<file path="src/rtl/sdram_pkg.sv">
// Shared encodings for the SDRAM power-up initialisation sequencer.
// Optional feature macro (see top): SDRAM_INIT_REINIT_EN.
package sdram_pkg;

    // {CS_n, RAS_n, CAS_n, WE_n}
    localparam logic [3:0] CMD_INHIBIT      = 4'b1111;
    localparam logic [3:0] CMD_NOP          = 4'b0111;
    localparam logic [3:0] CMD_PRECHARGE    = 4'b0010;
    localparam logic [3:0] CMD_AUTO_REFRESH = 4'b0001;
    localparam logic [3:0] CMD_LOAD_MODE    = 4'b0000;

    localparam int PRECHARGE_ALL_BIT = 10;

    typedef enum logic [3:0] {
        ST_IDLE      = 4'd0,
        ST_PWR_START = 4'd1,
        ST_PWR_WAIT  = 4'd2,
        ST_PRE       = 4'd3,
        ST_WAIT_RP   = 4'd4,
        ST_REF       = 4'd5,
        ST_WAIT_RFC  = 4'd6,
        ST_LMR       = 4'd7,
        ST_WAIT_MRD  = 4'd8,
        ST_DONE      = 4'd9
    } state_e;

    // Command states last one cycle and restart the external wait counter.
    function automatic logic is_cmd_state(input state_e s);
        return (s == ST_PWR_START) || (s == ST_PRE) || (s == ST_REF) || (s == ST_LMR);
    endfunction

endpackage

</file>
<file path="src/rtl/sdram_cmd_out_reg.sv">
// Registered SDRAM pin driver: decodes the next FSM state into cmd/addr/ba/cke
// so the pins change on the same edge that enters the state.
module sdram_cmd_out_reg
    import sdram_pkg::*;
#(
    parameter int                ADDR_W   = 13,
    parameter logic [ADDR_W-1:0] MODE_REG = ADDR_W'(13'h032)
) (
    input  logic              CLK,
    input  logic              RST,
    input  state_e            state_d,
    output logic [3:0]        cmd,
    output logic [ADDR_W-1:0] addr,
    output logic [1:0]        ba,
    output logic              cke
);

    logic [3:0]        cmd_d,  cmd_q;
    logic [ADDR_W-1:0] addr_d, addr_q;
    logic [1:0]        ba_d,   ba_q;
    logic              cke_d,  cke_q;

    always_comb begin
        cmd_d  = CMD_NOP;
        addr_d = '0;
        ba_d   = 2'b00;
        cke_d  = 1'b1;
        case (state_d)
            ST_IDLE: begin
                cmd_d = CMD_INHIBIT;
                cke_d = 1'b0;
            end
            ST_PRE: begin
                cmd_d                    = CMD_PRECHARGE;
                addr_d[PRECHARGE_ALL_BIT] = 1'b1;
            end
            ST_REF:  cmd_d = CMD_AUTO_REFRESH;
            ST_LMR: begin
                cmd_d  = CMD_LOAD_MODE;
                addr_d = MODE_REG;
            end
            default: cmd_d = CMD_NOP;
        endcase
    end

    always_ff @(posedge CLK or posedge RST) begin
        if (RST) begin
            cmd_q  <= CMD_INHIBIT;
            addr_q <= '0;
            ba_q   <= 2'b00;
            cke_q  <= 1'b0;
        end else begin
            cmd_q  <= cmd_d;
            addr_q <= addr_d;
            ba_q   <= ba_d;
            cke_q  <= cke_d;
        end
    end

    assign cmd  = cmd_q;
    assign addr = addr_q;
    assign ba   = ba_q;
    assign cke  = cke_q;

endmodule

</file>
<file path="src/rtl/sdram_init_sequencer.sv">
// SDRAM power-up init: wait, PRECHARGE ALL, N x AUTO REFRESH, LOAD MODE.
// Define SDRAM_INIT_REINIT_EN to let start in DONE rerun the whole sequence.
module sdram_init_sequencer
    import sdram_pkg::*;
#(
    parameter int                SIZE      = 16,
    parameter int                ADDR_W    = 13,
    parameter int                T_POWERUP = 20000,
    parameter int                T_RP      = 3,
    parameter int                T_RFC     = 7,
    parameter int                T_MRD     = 3,
    parameter int                N_REFRESH = 2,
    parameter logic [ADDR_W-1:0] MODE_REG  = ADDR_W'(13'h032)
) (
    input  logic              CLK,
    input  logic              RST,
    input  logic              start,
    output logic [SIZE-1:0]   period,
    output logic              timer_reset,
    input  logic              count_finish,
    output logic              cke,
    output logic [3:0]        cmd,
    output logic [ADDR_W-1:0] addr,
    output logic [1:0]        ba,
    output logic              busy,
    output logic              init_done
);

    localparam int RC_W = (N_REFRESH > 1) ? $clog2(N_REFRESH) : 1;

    if (T_POWERUP < 3 || T_RP < 3 || T_RFC < 3 || T_MRD < 3 || N_REFRESH < 1) begin : g_param_err
        $error("sdram_init_sequencer: timing parameters must be >= 3 and N_REFRESH >= 1");
    end

    state_e            state_d, state_q;
    logic [RC_W-1:0]   ref_cnt_d, ref_cnt_q;
    logic [SIZE-1:0]   period_d, period_q;
    logic              timer_reset_d, timer_reset_q;
    logic              busy_d, busy_q;
    logic              init_done_d, init_done_q;

    always_comb begin
        state_d   = state_q;
        ref_cnt_d = ref_cnt_q;
        case (state_q)
            ST_IDLE:      if (start) state_d = ST_PWR_START;
            ST_PWR_START: state_d = ST_PWR_WAIT;
            ST_PWR_WAIT:  if (count_finish) state_d = ST_PRE;
            ST_PRE:       state_d = ST_WAIT_RP;
            ST_WAIT_RP:   if (count_finish) state_d = ST_REF;
            ST_REF:       state_d = ST_WAIT_RFC;
            ST_WAIT_RFC: begin
                if (count_finish) begin
                    if (ref_cnt_q == RC_W'(N_REFRESH - 1)) begin
                        state_d   = ST_LMR;
                        ref_cnt_d = '0;
                    end else begin
                        state_d   = ST_REF;
                        ref_cnt_d = ref_cnt_q + RC_W'(1);
                    end
                end
            end
            ST_LMR:       state_d = ST_WAIT_MRD;
            ST_WAIT_MRD:  if (count_finish) state_d = ST_DONE;
`ifdef SDRAM_INIT_REINIT_EN
            ST_DONE:      if (start) state_d = ST_PWR_START;
`else
            ST_DONE:      state_d = ST_DONE;
`endif
            default:      state_d = ST_IDLE;
        endcase
    end

    // Outputs decode state_d so they land on the edge that enters the state.
    // period holds between commands so the counter compare stays stable.
    always_comb begin
        period_d      = period_q;
        timer_reset_d = is_cmd_state(state_d);
        busy_d        = (state_d != ST_IDLE) && (state_d != ST_DONE);
        init_done_d   = (state_d == ST_DONE);
        case (state_d)
            ST_PWR_START: period_d = SIZE'(T_POWERUP - 2);
            ST_PRE:       period_d = SIZE'(T_RP - 2);
            ST_REF:       period_d = SIZE'(T_RFC - 2);
            ST_LMR:       period_d = SIZE'(T_MRD - 2);
            default:      period_d = period_q;
        endcase
    end

    always_ff @(posedge CLK or posedge RST) begin
        if (RST) begin
            state_q       <= ST_IDLE;
            ref_cnt_q     <= '0;
            period_q      <= '0;
            timer_reset_q <= 1'b0;
            busy_q        <= 1'b0;
            init_done_q   <= 1'b0;
        end else begin
            state_q       <= state_d;
            ref_cnt_q     <= ref_cnt_d;
            period_q      <= period_d;
            timer_reset_q <= timer_reset_d;
            busy_q        <= busy_d;
            init_done_q   <= init_done_d;
        end
    end

    sdram_cmd_out_reg #(
        .ADDR_W   (ADDR_W),
        .MODE_REG (MODE_REG)
    ) u_cmd_out (
        .CLK     (CLK),
        .RST     (RST),
        .state_d (state_d),
        .cmd     (cmd),
        .addr    (addr),
        .ba      (ba),
        .cke     (cke)
    );

    assign period      = period_q;
    assign timer_reset = timer_reset_q;
    assign busy        = busy_q;
    assign init_done   = init_done_q;

endmodule

</file>
<file path="config.mk">
export PLATFORM = ihp-sg13g2
export DESIGN_NAME = sdram_init_sequencer
export DESIGN_NICKNAME = d
export VERILOG_FILES = /design/src/rtl/sdram_pkg.sv /design/src/rtl/sdram_cmd_out_reg.sv /design/src/rtl/sdram_init_sequencer.sv
export SDC_FILE = /design/constraint.sdc
export NUM_CORES = 1
export LEC_CHECK = 0
export ABC_AREA = 1
export BUFFER_PORTS_ARGS = -buffer_cell sg13g2_buf_2
export CAP_MARGIN = 10
export CORE_UTILIZATION = 40
export DETAILED_ROUTE_END_ITERATION = 8
export GPL_TIMING_DRIVEN = 0
export PLACE_DENSITY_LB_ADDON = 0.1
export SKIP_CTS_REPAIR_TIMING = 1
export SLEW_MARGIN = 10
export SYNTH_ARGS = -nofsm -noshare
export SYNTH_HDL_FRONTEND = slang
export SYNTH_SLANG_ARGS = --single-unit
</file>
<file path="constraint.sdc">
create_clock -name CLK -period 0.95 [get_ports CLK]
set_input_delay 0.095 -clock CLK [delete_from_list [all_inputs] [get_ports CLK]]
set_output_delay 0.095 -clock CLK [all_outputs]
set_load 0.01 [all_outputs]
</file>
==> results of run 1 <==
## stage by stage
stage | cell area, sq um | TNS (ns) | power (W) | std cells | setup WS, ns
2_1_floorplan | 1730 | 0 | 0.00219 | 123 | 0.110
5_1_grt | 2180 | -0.157 | 0.00322 | 173 | -0.0596
3_3_place_gp | 1950 | -0.0229 | 0.00255 | 147 | -0.0136
6_report | 2180 | 0 | 0.00300 | 173 | 0.00805
4_1_cts | 2020 | -0.240 | 0.00285 | 156 | -0.0844
3_5_place_dp | 1960 | -0.108 | 0.00257 | 149 | -0.0536
## critical path: cells and delay by family, from the launching register on
family,cells,cell delay [ns]
buffers and inverters,2,0.08
and+or+nand+nor,6,0.52
DFF,1,0.22
## power by group through the flow
stage / Combinational, W / Clock [W] / Sequential (W)
after global routing: 0.00129 / 0.000319 / 0.00161
after detailed placement: 0.000971 / 0 / 0.00160
after floorplan: 0.000591 / 0 / 0.00160
final: 0.00114 / 0.000273 / 0.00159
after CTS: 0.000979 / 0.000287 / 0.00158
after global placement: 0.000959 / 0 / 0.00159
## Yosys cell counts (all sizes together)
master  count
buf        26
nor2       15
o21ai       3
tielo       1
nand2      13
xnor2       1
nand4       1
inv        19
dfrbpq     18
nand3       5
nor3        4
## how the worst max path moves through the flow
stage | from | to | slack, ns
2_1_floorplan | state_q[2] | period[11] | 0.11
3_3_place_gp | state_q[2] | period[11] | -0.01
3_5_place_dp | state_q[2] | period[11] | -0.05
4_1_cts | state_q[2] | period[11] | -0.08
5_1_grt | state_q[1] | period[11] | -0.06
6_report | state_q[1] | period[11] | 0.008
## cell families (layout without fill, tap and decap cells)
kind of cell              after synthesis  count (layout)
other                                   1              18
DFF                                    18              18
buffers and inverters                  45              95
AOI/OAI and AO/OA                       3               3
xor gates and xnor gates                1               1
and+or+nand+nor                        38              38
## metal layers
metal	part of all wire (%)	vias up
Metal5	0	-
Metal4	0.88	0
Metal1	-	418
Metal3	40	8
Metal2	59	305
## sequential cells by signal, indices dropped and copies added, names as in the netlist
name            flops
u_cmd_out.cmd       4
period              3
state_q             4
busy                1
init_done           1
ref_cnt_q           1
u_cmd_out.addr      2
u_cmd_out.cke       1
timer_reset         1
## final cells by class
| type | instances | area [sq um] | area share (%) |
|---|---|---|---|
| plain buffers | 26 | 189 | 8.67 |
| tie cells | 18 | 131 | 6.00 |
| multi-input cells | 42 | 432 | 19.8 |
| clock buffers | 5 | 45.4 | 2.09 |
| flip-flops and latches | 18 | 889 | 40.9 |
| clock inverters | 2 | 10.9 | 0.500 |
| inverters | 19 | 122 | 5.59 |
| repair buffers | 43 | 357 | 16.4 |
## placed cells by master (no fill, tap or decap)
cell and instances:
nand2_1 6, dfrbpq_2 4, inv_2 7, dfrbpq_1 14, nor2_1 4, nor3_2 4, inv_4 1, nand4_1 1
nand3_1 5, xnor2_1 1, nand2_2 7, tielo 18, buf_2 30, nor2_2 11, buf_1 44, o21ai_1 3
inv_1 13
==> metrics.yaml, run 1 <==
path_cells: "inv_4 > nor2_2 > inv_2 > nor3_2 > nor3_2 > nor2_2 > nand3_1 > nand2_1"
end_kind: "register"
ios: 43
synth.distinct_cells: 16
port_buffers: 24
n_antenna_cell: 0
cts_inserted_buffers: 5
ys_ff_latch: 18
timing.hold.worst.class: "in -> reg"
drt_iter0_drc: 17
fmax_mhz: 1060
setup_viol_count_final: 0
antenna_found_initial: 0
die_height_um: 98.3
post_drt_wl_per_cell_um: 17.8
start_util_pct: 42.2
drc_errors: 0
post-route-period-util_pct: 99.2
slowest_stage: "dfrbpq_2"
hpwl_um: 2320
cts.clk_slew.worst_paths_ns: 0.06
path_class: "reg -> reg"
metal4WireLength_um: 27
drtAntennaViolNets: 0
crit_required_ns: 1.02
synth_mux_area_share_pct: 0
cp-start-kind: "register"
cts_sinks: 18
grt_use_metal2_pct: 11.9
avgSynthCellArea_sq_um: 15.1
synth_compound_area_share_pct: 1.70
synth_top_area_share_pct: 55.0
gp_congestion: 0.495
vias_per_cell: 4.23
slew_violations: 0
tapCellCount: 0
slew_headroom_pct: 90.7
fp.coreArea_sq_um: 3800
firstDrtPassIters: 4
finalNetCount: 177
grt_start_max_net_pins: 9
die_width_um: 98.3
cts_buffer_depth: 2
slowest_delay_ns: 0.22
combinationalPowerShare_pct: 38.0
clk_latency_ns: 0.19
power_switching_w: 0.000911
finalHoldViolations: 0
grt_pass1_wl_um: 4570
drt-metal2-wl_um: 1810
cp.arrival_ns: 1.01
p_clk_share_pct: 9.1
cts-root-buf: "buf_2"
ys_seq_area_share_pct: 55.0
rrSetupSlack_ns: 0.008
ys_warn_count: 1
vdd_drop_max_v: 0.00605
r2r_cells: 8
grt_pass1_vias: 703
rsz0062_at_grt: "yes"
dieArea_sq_um: 9670
skew_ns: 0.0123
worst_hold_path.endpoint: "u_cmd_out.addr[10]"
syn_area_sq_um: 1600
top_usage_layer: "Metal2"
min_from: "count_finish"
worstMarginPinSlew_ns: 0.234
p_int_w: 0.00209
synthCells: 106
fin_crit_ns: 0.942
routed_wl_um: 3080
synth.area.top_cells: "dfrbpq_1 55%, buf_1 12%, nor2_2 6.1%, inv_1 4.8%, nand2_1 3.6%"
status: "complete, no violations"
synth.largest_area_cell: "dfrbpq_1"
placementRows: 16
synth_comb_area_leader: "simple AND/OR/NAND/NOR gates"
synth_xor_area_share_pct: 0.905
hold_depth: 3
p_leak_nw: 113
cts_tree: "done"
p_per_area_nw_per_um2: 1380
pwr-share-seq_pct: 52.9
htreeDepth: 2
final_util_pct: 57.2
synth-simple-area-share_pct: 23.0
gr-usage-metal3_pct: 6.89
vias: 731
crit_fanout: 4
reg2reg_from: "state_q[1]"
layout-drive-gt1-share_pct: 37.0
p_sw_share_pct: 30.3
wl_metal3_um: 1240
grt_overflow_total: 0
fillCellCount: 216
metal4_usage_pct: 0
drv_fanout: 0
grt_use_total_pct: 4.53
hold_ws_ns: 0.113
max_cap_violations: 0
reg2reg_to: "period[11]"
syn_to_final_growth_pct: 35.6
(Power assumes the default switching activity.)
==> inputs of run 2 (changes only) <==
Settings changed: SYNTH_HIERARCHICAL from default to 1.
==> run 2 against run 1 <==
  * The run now ends with negative setup slack unresolved
  * Via count rose by 5.7%
  * Count of clock-buffer cells in the layout did not move
  * Design area fell by 0.50%
  * Clock skew fell by 0.0040 ns
  * Total power rose by 2.0%
  * Highest routed layer unchanged
  * Fmax fell by 1.6%
  * Die area rose by 3.2%
  * First-iteration DRC count rose to 3.0 times the previous value
  * Largest cell class unchanged
  * Largest power group unchanged
  * Register-to-register slack barely moved
==> metrics.yaml, run 2 <==
p_int_w: 0.00210
worstMarginPinSlew_ns: 0.216
timing.hold.worst.class: "in -> reg"
max_cap_violations: 0
drv_fanout: 0
p_leak_nw: 115
dpl.cell_count: 158
setup_viol_count_final: 1
combinationalPowerShare_pct: 39.5
clk_latency_ns: 0.19
violations: "negative setup slack"
stdcell_count: 175
status: "complete, but fails checks"
pre_cts_slack_ns: -0.0596
firstDrtPassIters: 4
avgSynthCellArea_sq_um: 14.4
die_height_um: 99.9
post_drt_wl_per_cell_um: 17.8
finalHoldViolations: 0
antenna_found_initial: 0
post-route-period-util_pct: 101
synthFlopType: "dfrbpq_1"
synthCells: 117
final_util_pct: 55.6
cts.clk_slew.worst_paths_ns: 0.06
hpwl_um: 2410
p_per_area_nw_per_um2: 1410
crit_required_ns: 1.02
power_switching_w: 0.000957
end_kind: "register"
grt_pass1_wl_um: 4540
vias: 773
ios: 43
drt_iter0_drc: 51
finalNetCount: 179
syn_to_final_growth_pct: 28.6
cts-root-buf: "buf_2"
fp.coreArea_sq_um: 3890
dieArea_sq_um: 9980
final.setup.worst_slack_ns: -0.00685
n_antenna_cell: 0
cts_sinks: 18
final_cell_mix: "37 x buf_1, 29 x buf_2, 19 x inv_1"
p_sw_share_pct: 31.3
routed_wl_um: 3110
pwr-share-seq_pct: 51.4
placementRows: 16
cp.arrival_ns: 1.03
cts_buffer_depth: 2
path_class: "reg -> reg"
die_width_um: 99.9
crit_fanout: 5
ys_ff_latch: 18
vdd_drop_max_v: 0.0121
drc_errors: 0
port_buffers: 24
slew_violations: 0
start_util_pct: 43.3
htreeDepth: 2
synth.area.top_cells: "dfrbpq_1 52%, buf_1 11%, nand2_1 6.5%, inv_1 5.5%, nand2_2 5.2%"
fin_crit_ns: 0.957
drtAntennaViolNets: 0
ys_seq_area_share_pct: 52.4
cts_tree: "done"
p_clk_share_pct: 9.1
layout-drive-gt1-share_pct: 32.0
ys_warn_count: 4
synth.most_common_cell: "buf_1"
vias_per_cell: 4.42
fmax_mhz: 1050
grt_start_max_net_pins: 9
synth_top_area_share_pct: 52.4
grt_pass1_vias: 763
synth.distinct_cells: 21
synth_top_cells_by_count: "26 x buf_1, 18 x dfrbpq_1, 17 x inv_1"
cp-start-kind: "register"
rsz0062_at_grt: "yes"
cts_inserted_buffers: 5
fin_tns_setup_ns: -0.00685
synth.largest_area_cell: "dfrbpq_1"
gp_congestion: 0.524
skew_ns: 0.00822
grt_use_total_pct: 4.35
slew_headroom_pct: 91.4
grt_overflow_total: 0
syn_area_sq_um: 1680
tapCellCount: 0
layout_commonest_cell: "buf_1"
## run 2: cell count changes in the layout (fill, tap and decap cells not counted), sizes merged
cell,before,now
nand2,13,23
nand3,5,1
o21ai,3,1
nor2b,0,2
nor3,4,3
nor2,15,12
inv,21,23
nand2b,0,2
a21oi,0,4
buf,74,66
## run 2: kinds of logic (layout without fill, tap and decap cells)
kind of cell           count (synthesis)  count (layout)  share of synthesized area (%)
AO/OA/AOI/OAI                          5               5                           3.02
XOR/XNOR                               1               1                          0.862
buffers and inverters                 47              89                           18.9
flip-flops                            18              18                           52.4
other                                  2              18                          0.862
AND/OR/NAND/NOR                       44              44                           24.0
## run 2: final timing paths
kind                         startpoint               end  slack (ns)  depth (start not counted)
min                        count_finish         ref_cnt_q        0.13                          3
max in group asynchronous           RST         period[0]        0.48                          3
min reg2reg                   ref_cnt_q         ref_cnt_q        0.29                          1
max reg2reg                  state_q[2]  u_cmd_out/cmd[2]      -0.007                          9
max                          state_q[2]  u_cmd_out/cmd[2]      -0.007                          9
min in group asynchronous           RST         period[2]        0.18                          2
## run 2: stage by stage
| stage | total power (W) | area [sq um] | hold slack [ns] |
|---|---|---|---|
| 3_5_place_dp | 0.00270 | 2020 | 0.279 |
| 6_report | 0.00306 | 2160 | 0.131 |
| 5_1_grt | 0.00325 | 2160 | 0.124 |
| 3_3_place_gp | 0.00267 | 2020 | 0.273 |
| 4_1_cts | 0.00297 | 2080 | 0.135 |
| 2_1_floorplan | 0.00230 | 1800 | 0.214 |
## run 2: area by class of cell
| class | instances | area (sq um) |
|---|---|---|
| clock inverter | 2 | 10.9 |
| sequential | 18 | 889 |
| timing repair buffer | 35 | 298 |
| fill | 243 | 1730 |
| clock buffer | 5 | 45.4 |
| multi-input combinational | 50 | 474 |
| inverter | 21 | 129 |
| buffer | 26 | 189 |
| tie | 18 | 131 |
## run 2: worst max-delay path, cell delays in order (launching register included)
cell and delay [ns]:
dfrbpq_2 0.21, inv_2 0.03, nand2_2 0.07, nor2_2 0.08
nand2_2 0.06, nor2b_2 0.11, nand2_2 0.06, buf_1 0.09
nand2_2 0.06, a21oi_2 0.06
## run 2: power groups by stage
stage | combinational (W) | sequential, W | clock (W)
after floorplan | 0.000711 | 0.00159 | 0
after global placement | 0.00110 | 0.00157 | 0
after detailed placement | 0.00112 | 0.00158 | 0
after CTS | 0.00112 | 0.00156 | 0.000286
after global routing | 0.00134 | 0.00160 | 0.000316
final | 0.00121 | 0.00157 | 0.000279
## run 2: metal layers
layer,GRT usage (%),routed length (um)
Metal5,0,0
Metal4,0,45
Metal3,7.12,1450
Metal2,10.7,1620
